<file path="src/rtl/lod_pkg.sv">
// Shared constants and helpers for the leading-one detector: index width and the
// all-ones code that stands for "no bit set".
package lod_pkg;

   localparam int LOD_WIDTH_DEF = 9;

   // Width needed to hold 0..width-1 plus one spare all-ones code.
   function automatic int lod_idx_w(input int width);
      return $clog2(width + 1);
   endfunction

   // Seven bits covers the widest index (WIDTH=64 gives IDX_W=7).
   function automatic logic [6:0] lod_zero_code(input int idx_w);
      logic [7:0] w_full;
      w_full = 8'((9'd1 << idx_w) - 9'd1);
      return w_full[6:0];
   endfunction

endpackage

</file>
<file path="src/rtl/leading_one_detector_if.sv">
// Bus between a word producer and the leading-one detector: the scanned word
// plus the combinational and registered results.
interface leading_one_detector_if
   import lod_pkg::*;
#(
   parameter int WIDTH = LOD_WIDTH_DEF
);
   localparam int IDX_W = lod_idx_w(WIDTH);

   logic [WIDTH-1:0] number_i;
   logic [IDX_W-1:0] index_o;
   logic             zero_o;
   logic [IDX_W-1:0] index_q_o;
   logic             zero_q_o;

   // No handshake: number_i is sampled every cycle and the results are always valid.
   modport master (
      output number_i,
      input  index_o,
      input  zero_o,
      input  index_q_o,
      input  zero_q_o
   );

   modport slave (
      input  number_i,
      output index_o,
      output zero_o,
      output index_q_o,
      output zero_q_o
   );

endinterface

</file>
<file path="src/rtl/lod_tree.sv">
// Recursive binary tree locating the highest set bit; each node prefers its
// upper half whenever that half holds any set bit.
module lod_tree #(
   parameter int WIDTH = 9,
   parameter int IDX_W = 4
) (
   input  logic [WIDTH-1:0] i_bits,
   output logic             o_valid,
   output logic [IDX_W-1:0] o_idx
);

   generate
      if (WIDTH == 1) begin : g_leaf
         assign o_valid = i_bits[0];
         assign o_idx   = '0;
      end else begin : g_node
         localparam int LO_W = WIDTH / 2;
         localparam int HI_W = WIDTH - LO_W;
         // Indices reported by the upper child are relative to bit LO_W.
         localparam logic [IDX_W-1:0] LO_OFF = IDX_W'(LO_W);

         logic             w_hi_valid;
         logic [IDX_W-1:0] w_hi_idx;
         logic             w_lo_valid;
         logic [IDX_W-1:0] w_lo_idx;

         lod_tree #(
            .WIDTH (HI_W),
            .IDX_W (IDX_W)
         ) u_hi (
            .i_bits  (i_bits[WIDTH-1:LO_W]),
            .o_valid (w_hi_valid),
            .o_idx   (w_hi_idx)
         );

         lod_tree #(
            .WIDTH (LO_W),
            .IDX_W (IDX_W)
         ) u_lo (
            .i_bits  (i_bits[LO_W-1:0]),
            .o_valid (w_lo_valid),
            .o_idx   (w_lo_idx)
         );

         assign o_valid = w_hi_valid | w_lo_valid;
         assign o_idx   = w_hi_valid ? (w_hi_idx + LO_OFF) : w_lo_idx;
      end
   endgenerate

endmodule

</file>
<file path="src/rtl/leading_one_detector.sv">
// Leading-one detector: combinational MSB position of number_i plus a one-cycle
// registered copy; an all-zero word yields the all-ones index code.
module leading_one_detector
   import lod_pkg::*;
#(
   parameter int WIDTH = LOD_WIDTH_DEF
) (
   input  logic                    clk_i,
   input  logic                    rst_i,
   leading_one_detector_if.slave   bus
);

   localparam int IDX_W = lod_idx_w(WIDTH);
   localparam logic [IDX_W-1:0] ZERO_CODE = IDX_W'(lod_zero_code(IDX_W));

   logic             w_valid;
   logic [IDX_W-1:0] w_idx;
   logic [IDX_W-1:0] w_index;
   logic             w_zero;
   logic [IDX_W-1:0] r_index_q;
   logic             r_zero_q;

   lod_tree #(
      .WIDTH (WIDTH),
      .IDX_W (IDX_W)
   ) u_tree (
      .i_bits  (bus.number_i),
      .o_valid (w_valid),
      .o_idx   (w_idx)
   );

   assign w_zero  = ~w_valid;
   assign w_index = w_valid ? w_idx : ZERO_CODE;

   // Reset loads the zero-input encoding so downstream sees a consistent pair.
   always_ff @(posedge clk_i) begin
      if (rst_i) begin
         r_index_q <= ZERO_CODE;
         r_zero_q  <= 1'b1;
      end else begin
         r_index_q <= w_index;
         r_zero_q  <= w_zero;
      end
   end

   assign bus.index_o   = w_index;
   assign bus.zero_o    = w_zero;
   assign bus.index_q_o = r_index_q;
   assign bus.zero_q_o  = r_zero_q;

endmodule

</file>
<file path="src/flat_wrapper.sv">
// flat-port wrapper written by rule: the top's interface ports become plain ports
module leading_one_detector_flat import lod_pkg::*;
#(
   parameter int WIDTH = LOD_WIDTH_DEF
)
  (clk_i, rst_i, bus_number_i, bus_index_o, bus_zero_o, bus_index_q_o, bus_zero_q_o);
  leading_one_detector_if #(.WIDTH(WIDTH)) bus_i ();
  input  logic clk_i;
  input  logic rst_i;
  input wire logic [$bits(bus_i.number_i)-1:0] bus_number_i;
  output wire logic [$bits(bus_i.index_o)-1:0] bus_index_o;
  output wire logic [$bits(bus_i.zero_o)-1:0] bus_zero_o;
  output wire logic [$bits(bus_i.index_q_o)-1:0] bus_index_q_o;
  output wire logic [$bits(bus_i.zero_q_o)-1:0] bus_zero_q_o;
  assign bus_i.number_i = bus_number_i;
  assign bus_index_o = bus_i.index_o;
  assign bus_zero_o = bus_i.zero_o;
  assign bus_index_q_o = bus_i.index_q_o;
  assign bus_zero_q_o = bus_i.zero_q_o;
  leading_one_detector #(.WIDTH(WIDTH)) u_core (.clk_i(clk_i), .rst_i(rst_i), .bus(bus_i));
endmodule
</file>
<file path="config.mk">
export PLATFORM = ihp-sg13g2
export DESIGN_NAME = leading_one_detector_flat
export DESIGN_NICKNAME = d
export VERILOG_FILES = /design/src/rtl/lod_pkg.sv /design/src/rtl/leading_one_detector_if.sv /design/src/rtl/lod_tree.sv /design/src/rtl/leading_one_detector.sv /design/src/flat_wrapper.sv
export SDC_FILE = /design/constraint.sdc
export NUM_CORES = 1
export LEC_CHECK = 0
export CAP_MARGIN = 15
export CORE_AREA = 18 18 81 84
export CTS_CLUSTER_SIZE = 8
export DETAILED_ROUTE_END_ITERATION = 7
export DIE_AREA = 0 0 99 102
export DONT_BUFFER_PORTS = 1
export PLACE_DENSITY = 0.3
export SYNTH_ARGS = -nofsm -noshare
export SYNTH_HDL_FRONTEND = slang
export SYNTH_SLANG_ARGS = --single-unit
</file>
<file path="constraint.sdc">
create_clock -name clk_i -period 1.83 [get_ports clk_i]
set_input_delay 0.0915 -clock clk_i [delete_from_list [all_inputs] [get_ports clk_i]]
set_output_delay 0.0915 -clock clk_i [all_outputs]
set_load 0.01 [all_outputs]
</file>
==> results of run 1 <==
registers in the layout (all words and copies together) (netlist names):
signal / flops
u_core.bus.index_q_o: 4
u_core.bus.zero_q_o: 1
worst min path at each step:
stage,startpoint,to,cells after the start
detailed placement,bus_number_i[8],u_core.bus.index_q_o[0]$_SDFF_PP1_,1
CTS,bus_number_i[8],u_core.bus.index_q_o[0]$_SDFF_PP1_,1
global placement,bus_number_i[8],u_core.bus.index_q_o[0]$_SDFF_PP1_,1
floorplan,bus_number_i[8],u_core.bus.zero_q_o$_SDFF_PP1_,1
global route,bus_number_i[8],u_core.bus.index_q_o[0]$_SDFF_PP1_,1
finish,bus_number_i[8],u_core.bus.index_q_o[0]$_SDFF_PP1_,1
synthesized netlist by cell type:
cell type  number  area, µm²
dfrbpq_1        5        245
nor2b_1         1       9.07
nand2b_2        1       14.5
a221oi_1        1       14.5
a21oi_1         2       18.1
nand2_1         1       7.26
nor2_1          5       36.3
nand2b_1        1       9.07
or2_1           3       27.2
o21ai_1         4       36.3
nor4_2          1       21.8
inv_1           3       16.3
tiehi           1       7.26
nand3_1         1       9.07
per-layer routing:
layer,vias to the layer above,part of all wire,routed length (µm)
Metal2,89,0.42,498
Metal4,0,0,0
Metal5,-,0,0
Metal3,0,0.58,683
Metal1,113,-,-
report_power, final:
| group | internal (mW) | switching [mW] | total, mW |
|---|---|---|---|
| sequential | 0.148 | 0.00282 | 0.151 |
| clock | 0.0337 | 0.0273 | 0.0612 |
| combinational | 0.00533 | 0.00841 | 0.0137 |
cell type report:
| type | instances | area [µm²] |
|---|---|---|
| clock buffer | 3 | 27.2 |
| clock inverter | 1 | 5.44 |
| fill | 304 | 3480 |
| inverter | 3 | 16.3 |
| multi-input combinational | 21 | 203 |
| sequential | 5 | 245 |
| tie | 5 | 36.3 |
per-stage QoR:
| step | power [mW] | std cells | setup WS [ns] | hold slack, ns | utilization |
|---|---|---|---|---|---|
| finish | 0.226 | 38 | 1.09 | 0.0318 | 0.133 |
| global route | 0.237 | 38 | 0.964 | 0.0227 | 0.133 |
| CTS | 0.228 | 38 | 1.05 | 0.0297 | 0.133 |
| detailed placement | 0.167 | 34 | 1.00 | 0.182 | 0.125 |
| global placement | 0.167 | 34 | 1.01 | 0.185 | 0.125 |
| floorplan | 0.163 | 34 | 1.14 | 0.174 | - |
kinds of logic (layout without fill, tap and decap cells):
logic type | count (synthesis) | count (layout) | synth area share
simple gates | 14 | 14 | 0.285
compound gates | 7 | 7 | 0.146
flops | 5 | 5 | 0.519
buf+inv | 3 | 7 | 0.0346
other cells | 1 | 5 | 0.0154
cells in the final DEF, fill, tap and decap left out:
| cell | instances |
|---|---|
| nand2_1 | 1 |
| a221oi_1 | 1 |
| o21ai_1 | 4 |
| nor2b_1 | 1 |
| nor4_2 | 1 |
| nand2b_1 | 1 |
| nand2b_2 | 1 |
| tiehi | 5 |
| or2_1 | 3 |
| a21oi_1 | 2 |
| nand3_1 | 1 |
| inv_1 | 4 |
| nor2_1 | 5 |
| buf_2 | 3 |
| dfrbpq_1 | 5 |
==> results.txt, run 1 <==
The post-cts sizing count is 0. The Metal3 capacity usage during global routing came out at 0.0316. Of the cells placed in the final design, the portion with a size suffix greater than 1 is 0.132. In the finished design, the share of the clock period the worst path needs comes to 0.405. The per-cell via count in the routed design is 5.32. The cell count after synthesis came out at 30.

The quantity of I/O buffers inserted on ports came out at 0. The die outline area came out at 10100 µm². The maximum vdd drop came out at 0.000113 V.

Setup repair after global routing left no endpoint under its margin. The initial antenna violation count is 0. The number of well taps is 0. The remaining antenna violation count after routing came out at 0. The number of distinct library cell variants in the gate-level netlist after synthesis came out at 14.

The critical path in this run is classified as in -> out. The global-route wire length before repair is 1.61 mm. The upper clock frequency limit came out at 1350 MHz. The slew at the pin with the worst max-slew slack is 0.209 ns.

After synthesis the netlist holds a flip-flop and latch count of 5. The area growth from synthesis to final layout is 13.1%. STA puts the critical path data required time at 1.74 ns. The static leakage is 217 nW. The maximum number of pins on one net before global-route repair is 8. The overall die width is 99 µm.

The share of the Yosys chip area taken by registers is 0.519. The max-fanout violation count came to 0. The core region is 4010 µm². The number of detailed-routing iterations run before antenna repair is 2. Counting buffers and inverters, the worst setup path is 3 cells deep. Summing all non-filler instances in the final layout gives an area of 533 µm². The hold buffer count at cts is 0. The height of the die is 102 µm. 0 antenna diodes ended up in the layout. The number of clock sinks came out at 5. The run finished with clean final reports. The global routing usage on Metal4 came out at 0. The estimated wirelength of the detail-placed design is 1.07 mm.

Pin placement for this block handled 21 I/O pins. After the last flow step, the layout net total stands at 50. The number of buffers inserted during clock tree synthesis is 3. The via count of the first global-routing pass is 232. After routing, the total negative slack on setup checks comes to 0 ns. The global-route Metal2 utilization is 0.0371.

The master of the slowest instance on the critical path is nor4_2. The total length of routed wires came out at 1.18 mm. Following the worst setup path forward leads to its endpoint at bus_zero_o.

The clock slew seen by the registers of the worst setup and hold paths is 0.04 ns. The number of buffers inserted to repair setup after CTS is 0. For this run, the number of Yosys warnings is 1. The overall global routing resource usage came out at 0.0171. The number of hold-slack violations in the final timing report came to 0.

The max-slew violation count came out at 0. The worst path buffer plus inverter count came out at 0. STA classifies the critical path startpoint as a primary input. The number of H-tree branching levels came out at 1. Metal2 is the most crowded layer. The worst-case headroom to the max-slew limit is 0.917. The final weighted congestion of routability-driven global placement came out at 0.504. The row count is 17. The average detailed-routed wire length per instance came out at 31.1 µm.

Global routing finished with a remaining overflow of 0. The DRC marker count from the first detailed-route iteration is 8. The final period demand of the worst path came out at 0.741 ns. The mean area per synthesized cell is 15.7 µm².

The number of remaining DRC errors came out at 0. The most critical setup path has its startpoint at bus_number_i[6]. On the worst path, the slowest cell contributes a delay of 0.20 ns. The routed layout has 202 vias. The instance area at placement came out at 501 µm². Counting along the longest clock path gives a buffer depth of 2. The critical path goes through nor4_2 > nand3_1 > nor2_1. Data on the critical path arrives at its endpoint at 0.65 ns. The clock tree from TritonCTS is done. The cell family contributing the most delay on the critical path is simple AND/OR/NAND/NOR gates. The max-capacitance violation count came out at 0. Setup violations remaining at the end of the flow were counted as 0. The power density relative to cell area came out at 423 nW/µm².

The path class of the tightest hold or removal check is in -> reg. The worst setup path is captured at an output port. The initial core utilization is 0.118. CTS placed an instance of buf_2 at the clock tree root.

The largest fanout on the critical path came out at 4. The post-synth design cell area is 472 µm².
(Power assumes the default switching activity.)
==> inputs of run 2 (changes only) <==
==> constraint.sdc (replaced) <==
create_clock -name clk_i -period 0.8 [get_ports clk_i]
set_input_delay 0.04 -clock clk_i [delete_from_list [all_inputs] [get_ports clk_i]]
set_output_delay 0.04 -clock clk_i [all_outputs]
set_load 0.01 [all_outputs]
==> run 2 against run 1 <==
Hold slack got worse by 0.022 ns. Non-clock buffer count rose by 5. Power grew 130%. Clock power rose by 130%. Wire length grew 4.1%. Sequential cell count is the same. Largest power group unchanged. Critical path depth unchanged. Setup slack lost 0.93 ns.
==> results.txt, run 2 (synthesis results as in run 1) <==
The run finished with clean final reports. The row count came out at 17. The critical path required time is 0.76 ns. The area of the placeable core is 4010 µm². The cell internal power dissipation is 435 µW. The final period utilization is 0.800. Measured along the x axis, the die boundary spans 99 µm. The number of buffers and inverters on the critical path is 0. The slew at the pin with the worst max-slew slack came out at 0.207 ns. At the end of routability-driven placement, the weighted congestion stood at 0.506. The combined area of the multi-input logic cells came out at 203 µm². The per-cell via count in the routed design came out at 4.86. The overall global routing resource usage is 0.0174. The max-fanout violation count is 0. STA puts the critical path data arrival time at 0.60 ns. The max-capacitance violation count came out at 0. TritonCTS created 3 clock buffers. In this run the worst hold path is classified as in -> reg.

The net count of the finished layout came out at 55. The number of stages on the worst hold path came out at 1. The design draws 525 µW. The hold path startpoint is rst_i. The maximum number of pins on one net before global-route repair is 7. For this run, the top clock speed supported by timing is 1560 MHz. The power dissipated by switching net loads is 89.4 µW.

The share of layout cells above drive strength 1 came out at 0.116. The antenna cell count came out at 0. The max-slew violation count was 0. Once the clock tree was built, the setup fixing pass inserted 0 buffers. The worst setup path is launched from a primary input. The quantity of I/O buffers inserted on ports is 0. The power density relative to cell area is 892 nW/µm².

The number of hold-slack violations in the final timing report came out at 0. The number of clock sinks is 5. In this run the worst path has a maximum fanout of 4. The sequential cells in the finished layout cover a total of 245 µm².

The number of well taps is 0. Summed over all layers, the routed wires come to 1.23 mm. The clock slew seen by the registers of the worst setup and hold paths came out at 0.04 ns. Traced cell by cell, the critical path runs through nor4_2 > nand3_1 > nor2_1.

Setup repair after global routing left no endpoint under its margin. Of the total power, the share spent switching nets is 0.171. For this run, the detailed router's first-pass iteration total came to 2.

For this block, the via count after detailed routing is 209. The worst setup path is captured at an output port. TritonCTS built the clock tree. The slowest stage of the critical path is the nor4_2 cell. Pin placement for this block handled 21 I/O pins. The share of power burned in registers came out at 0.656. The total congestion overflow is 0. The stage delay of the slowest cell on the critical path is 0.20 ns. The initial antenna violation count came to 0. Setup violations remaining at the end of the flow were counted as 0. The first global-routing pass estimated 1.65 mm of wire. The number of H-tree branching levels came out at 1. The via count of the first global-routing pass came out at 229. The register with the most flip-flops in the layout has 4 of them. In this run the static leakage power is 213 nW. The combinational share of power is 0.079. The initial core utilization is 0.118. The remaining antenna violation count after routing is 0. The average detailed-routed wire length per instance is 28.6 µm. Of the total power, the clock network draws 0.265. The kind of cell with the highest combined delay on the critical path is simple AND/OR/NAND/NOR gates. The clock period could shrink to 0.640 ns. The root buffer cell is buf_2.

In this run, the number of DRC markers left after iteration 0 of detailed routing was 1. Measured against its own limit, the worst slew margin works out to 0.917. The path with the worst hold slack has its endpoint at u_core.bus.index_q_o[1]$_SDFF_PP1_. The die is 102 µm tall. The number of remaining DRC errors is 0. The maximum vdd drop came out at 0.000246 V. The number of buffers on the longest clock path came out at 2. After filler insertion, the fill cell instance count of the layout stands at 314.

The number of hold buffers added after CTS was 1. The area growth from synthesis to final layout is 24.6%. The library cells used most frequently in the layout, excluding fill and tap cells, are nor2_1 (5), dfrbpq_1 (5), tiehi (5). The kind of critical path is in -> out. The floorplan step defined a die boundary enclosing 10100 µm². The post-cts sizing count came out at 0.

After routing, the total negative slack on setup checks comes to 0 ns.
-- run 2: cell count changes in the layout (fill, tap and decap cells not counted) --
cell / delta
buf_1: +3
dlygate4sd3_1: +2
-- run 2: area by class of cell --
class / instances / share of cell area
clock inverters: 1 / 0.00926
inverters: 3 / 0.0278
flip-flops and latches: 5 / 0.417
repair buffers: 5 / 0.0926
clock buffers: 3 / 0.0463
tie cells: 5 / 0.0617
multi-input cells: 21 / 0.346
-- run 2: worst max-delay path by stage --
stage,startpoint,to,slack (ns),cells past startpoint
after floorplan,bus_number_i[6],u_core.bus.index_q_o[1]$_SDFF_PP1_,0.17,4
after global placement,bus_number_i[6],u_core.bus.zero_q_o$_SDFF_PP1_,0.09,3
after detailed placement,bus_number_i[6],u_core.bus.zero_q_o$_SDFF_PP1_,0.09,3
after CTS,bus_number_i[6],bus_zero_o,0.12,3
after global routing,bus_number_i[6],bus_zero_o,0.05,3
final,bus_number_i[6],bus_zero_o,0.16,3
-- run 2: metal layers --
metal | global-route usage | up-vias | routed length (µm)
Metal1 | - | 123 | -
Metal2 | 0.0367 | 86 | 535
Metal3 | 0.0331 | 0 | 696
Metal4 | 0 | 0 | 0
Metal5 | 0 | - | 0
-- run 2: power groups by stage --
stage | Clock (mW) | Sequential, mW | Combinational (mW)
2_1_floorplan | 0 | 0.346 | 0.0260
3_3_place_gp | 0 | 0.348 | 0.0366
3_5_place_dp | 0 | 0.348 | 0.0366
4_1_cts | 0.144 | 0.345 | 0.0404
5_1_grt | 0.160 | 0.345 | 0.0476
6_report | 0.139 | 0.344 | 0.0414
-- run 2: through the flow --
step / utilization / worst slack, ns / hold WS, ns / instances / area [µm²]
final: 0.147 / 0.160 / 0.00939 / 43 / 588
after global routing: 0.147 / 0.0535 / 0.000671 / 43 / 588
after CTS: 0.143 / 0.117 / 0.00428 / 42 / 572
after detailed placement: 0.130 / 0.0912 / 0.132 / 37 / 523
after global placement: 0.130 / 0.0944 / 0.135 / 37 / 523
after floorplan: - / 0.166 / 0.118 / 34 / 501
==> inputs of run 3 (changes only) <==
--- a/config.mk
+++ b/config.mk
@@ -5,6 +5,7 @@
 export SDC_FILE = /design/constraint.sdc
 export NUM_CORES = 1
 export LEC_CHECK = 0
+export ABC_AREA = 1
 export CAP_MARGIN = 15
 export CORE_AREA = 18 18 81 84
 export CTS_CLUSTER_SIZE = 8
==> run 3 against run 2 <==
Sequential power hardly changed. Die area stayed put. Sequential cell count stayed put. Final area is 1.2% lower. Non-clock buffer count is 5 lower. Combinational power is 3% higher. Critical path depth is 1 higher. Power is 0.25% higher. Highest routed layer unchanged.
==> results.txt, run 3 <==
The share of power burned in registers came out at 0.654. The synthesis warning total came out at 1. The max-fanout violation count was 0. Yosys attributes the largest share of cell area to dfrbpq_1 (47%), nand2_1 (18%), nand3_1 (8.7%). The cell area that synthesis handed to floorplanning was 519 µm². TritonCTS built the clock tree. The number of H-tree branching levels came out at 1.

The antenna cell count came out at 0. The synthesized flop and latch total came out at 5. The remaining antenna violation count after routing came out at 0. The root buffer cell chosen for the clock tree is buf_2. The mean area per synthesized cell is 13.0 µm². The number of buffers on the longest clock path is 2. The cell count after synthesis came out at 40.

The die outline area is 10100 µm². The number of remaining DRC errors is 0. The row count came out at 17.

At the end of routability-driven placement, the weighted congestion stood at 0.478. The total I/O pin count came out at 21. The per-cell via count in the routed design is 4.94. The area of the placeable core came out at 4010 µm². The height of the die is 102 µm. Of the total power, the clock network draws 0.265. The clock slew seen by the registers of the worst setup and hold paths came out at 0.04 ns. Across every metal layer, demand over resource in global routing totals 0.0177.

In the finished design, the share of the clock period the worst path needs comes to 0.634. The total length of routed wires came out at 1.19 mm. Counting instances in the post-synthesis netlist gives the leading cell types as nand2_1 (13), inv_1 (7), dfrbpq_1 (5), nand3_1 (5). The kind of critical path is in -> out. The final period demand of the worst path is 0.507 ns.

The slew at the pin with the worst max-slew slack came out at 0.121 ns. The quantity of I/O buffers inserted on ports came out at 0. The power density relative to cell area came out at 906 nW/µm². Of the total power, the share spent switching nets is 0.184. In the final design database the tool counted 60 nets. The overall die width came out at 99 µm. The upper clock frequency limit came out at 1970 MHz. Leaving out fill and tap cells, the most frequent cell in the layout is nand2_1. The analysis attributes to net switching a power of 96.6 µW. The initial core utilization came out at 0.129. The static leakage came out at 214 nW. Setup violations remaining at the end of the flow were counted as 0. Yosys instantiated no cell more often than nand2_1.

The sequential element share of the synthesized area came out at 0.472. The startpoint identified for the worst hold timing path is rst_i. The number of well taps came out at 0. The area share of the largest cell type after synthesis is 0.472.

The global-route wire length before repair came out at 1.76 mm. At the worst endpoint, the arrival time is 0.47 ns. The DRC marker count from the first detailed-route iteration came out at 9. The biggest area contributor in the post-synthesis netlist is dfrbpq_1.

The library cells used most frequently in the layout, excluding fill and tap cells, are nand2_1 (13), inv_1 (8), nand3_1 (5), dfrbpq_1 (5), tiehi (5). In the final layout, the share of cells above drive strength 1 is 0.146. Before antenna repair, the detailed router went through 2 iterations. Total power for the finished layout comes to 526 µW.

The number of hold-slack violations in the final timing report is 0. The max-slew violation count was 0. For this run, the leading register cell type out of synthesis is dfrbpq_1.

The average detailed-routed wire length per instance came out at 24.7 µm. The number of buffers inserted during clock tree synthesis is 3. The initial antenna violation count was 0. The worst-case headroom to the max-slew limit is 0.952. Hold repair after CTS inserted 0 buffers. The number of buffers inserted to repair setup after CTS came out at 0. The combinational share of power is 0.081. The area growth from synthesis to final layout came out at 11.9%.

The number of clock sinks came out at 5. The number of distinct library cell variants in the gate-level netlist after synthesis is 11. The via count of the first global-routing pass is 248. The largest fanout on the critical path is 6. The launch point of the worst path is bus_number_i[5]. The post-cts sizing count came out at 0.

The maximum vdd drop is 0.000434 V. The number of flip-flops under the largest register name is 4. The worst setup path is captured at an output port. The sum of negative setup slack came out at 0 ns. The worst hold-check path type is in -> reg. The routed layout has 237 vias. For this run the aggregate overflow at the end of global routing stands at 0. The cell internal power dissipation came out at 429 µW. The critical path required time is 0.76 ns. The kind of start point of the critical path is a primary input. The tool flagged a number of max-cap violations equal to 0. Setup repair after global routing left no endpoint under its margin. The maximum number of pins on one net before global-route repair came out at 7. The flow ran to the end, and the final reports show no timing, DRC or antenna violations.
-- run 3: cell type report --
type / count / area (µm²)
Fill cell: 305 / 3430
Sequential cell: 5 / 245
Tie cell: 5 / 36.3
Inverter: 7 / 38.1
Clock buffer: 3 / 27.2
Multi-Input combinational cell: 27 / 229
Clock inverter: 1 / 5.44
-- run 3: final timing paths --
| kind | to | cells past startpoint |
|---|---|---|
| max | bus_index_o[3] | 4 |
| min | u_core.bus.zero_q_o$_SDFF_PP1_ | 2 |
-- run 3: layer usage --
layer / track usage / wire, µm
Metal2: 0.0451 / 631
Metal3: 0.0275 / 555
Metal4: 0 / 0
Metal5: 0 / 0
-- run 3: worst max-delay path: stages --
cell     delay (ns)
nor2_1         0.08
nor2b_2        0.15
nand2_2        0.11
nand2_1        0.09
-- run 3: metrics by stage --
step                      cell area, µm²  setup WS (ns)  hold WS (ns)  utilization  cells
final                                581          0.293        0.0642        0.145     48
after CTS                            581          0.277        0.0599        0.145     48
after global routing                 581          0.227        0.0645        0.145     48
after floorplan                      548          0.320         0.182            -     44
after detailed placement             548          0.245         0.209        0.137     44
after global placement               548          0.238         0.211        0.137     44
-- run 3: logic make-up (layout without fill, tap and decap cells) --
family | Yosys count | in the layout | share of synthesized area
buf+inv | 7 | 11 | 0.0734
flops | 5 | 5 | 0.472
other cells | 1 | 5 | 0.0140
simple gates | 26 | 26 | 0.420
compound gates | 1 | 1 | 0.0209
-- run 3: power groups by stage --
stage	registers (mW)	clock network [mW]	logic, mW
final	0.344	0.139	0.0426
after global routing	0.345	0.162	0.0499
after detailed placement	0.348	0	0.0442
after CTS	0.345	0.144	0.0442
after global placement	0.348	0	0.0441
after floorplan	0.345	0	0.0350
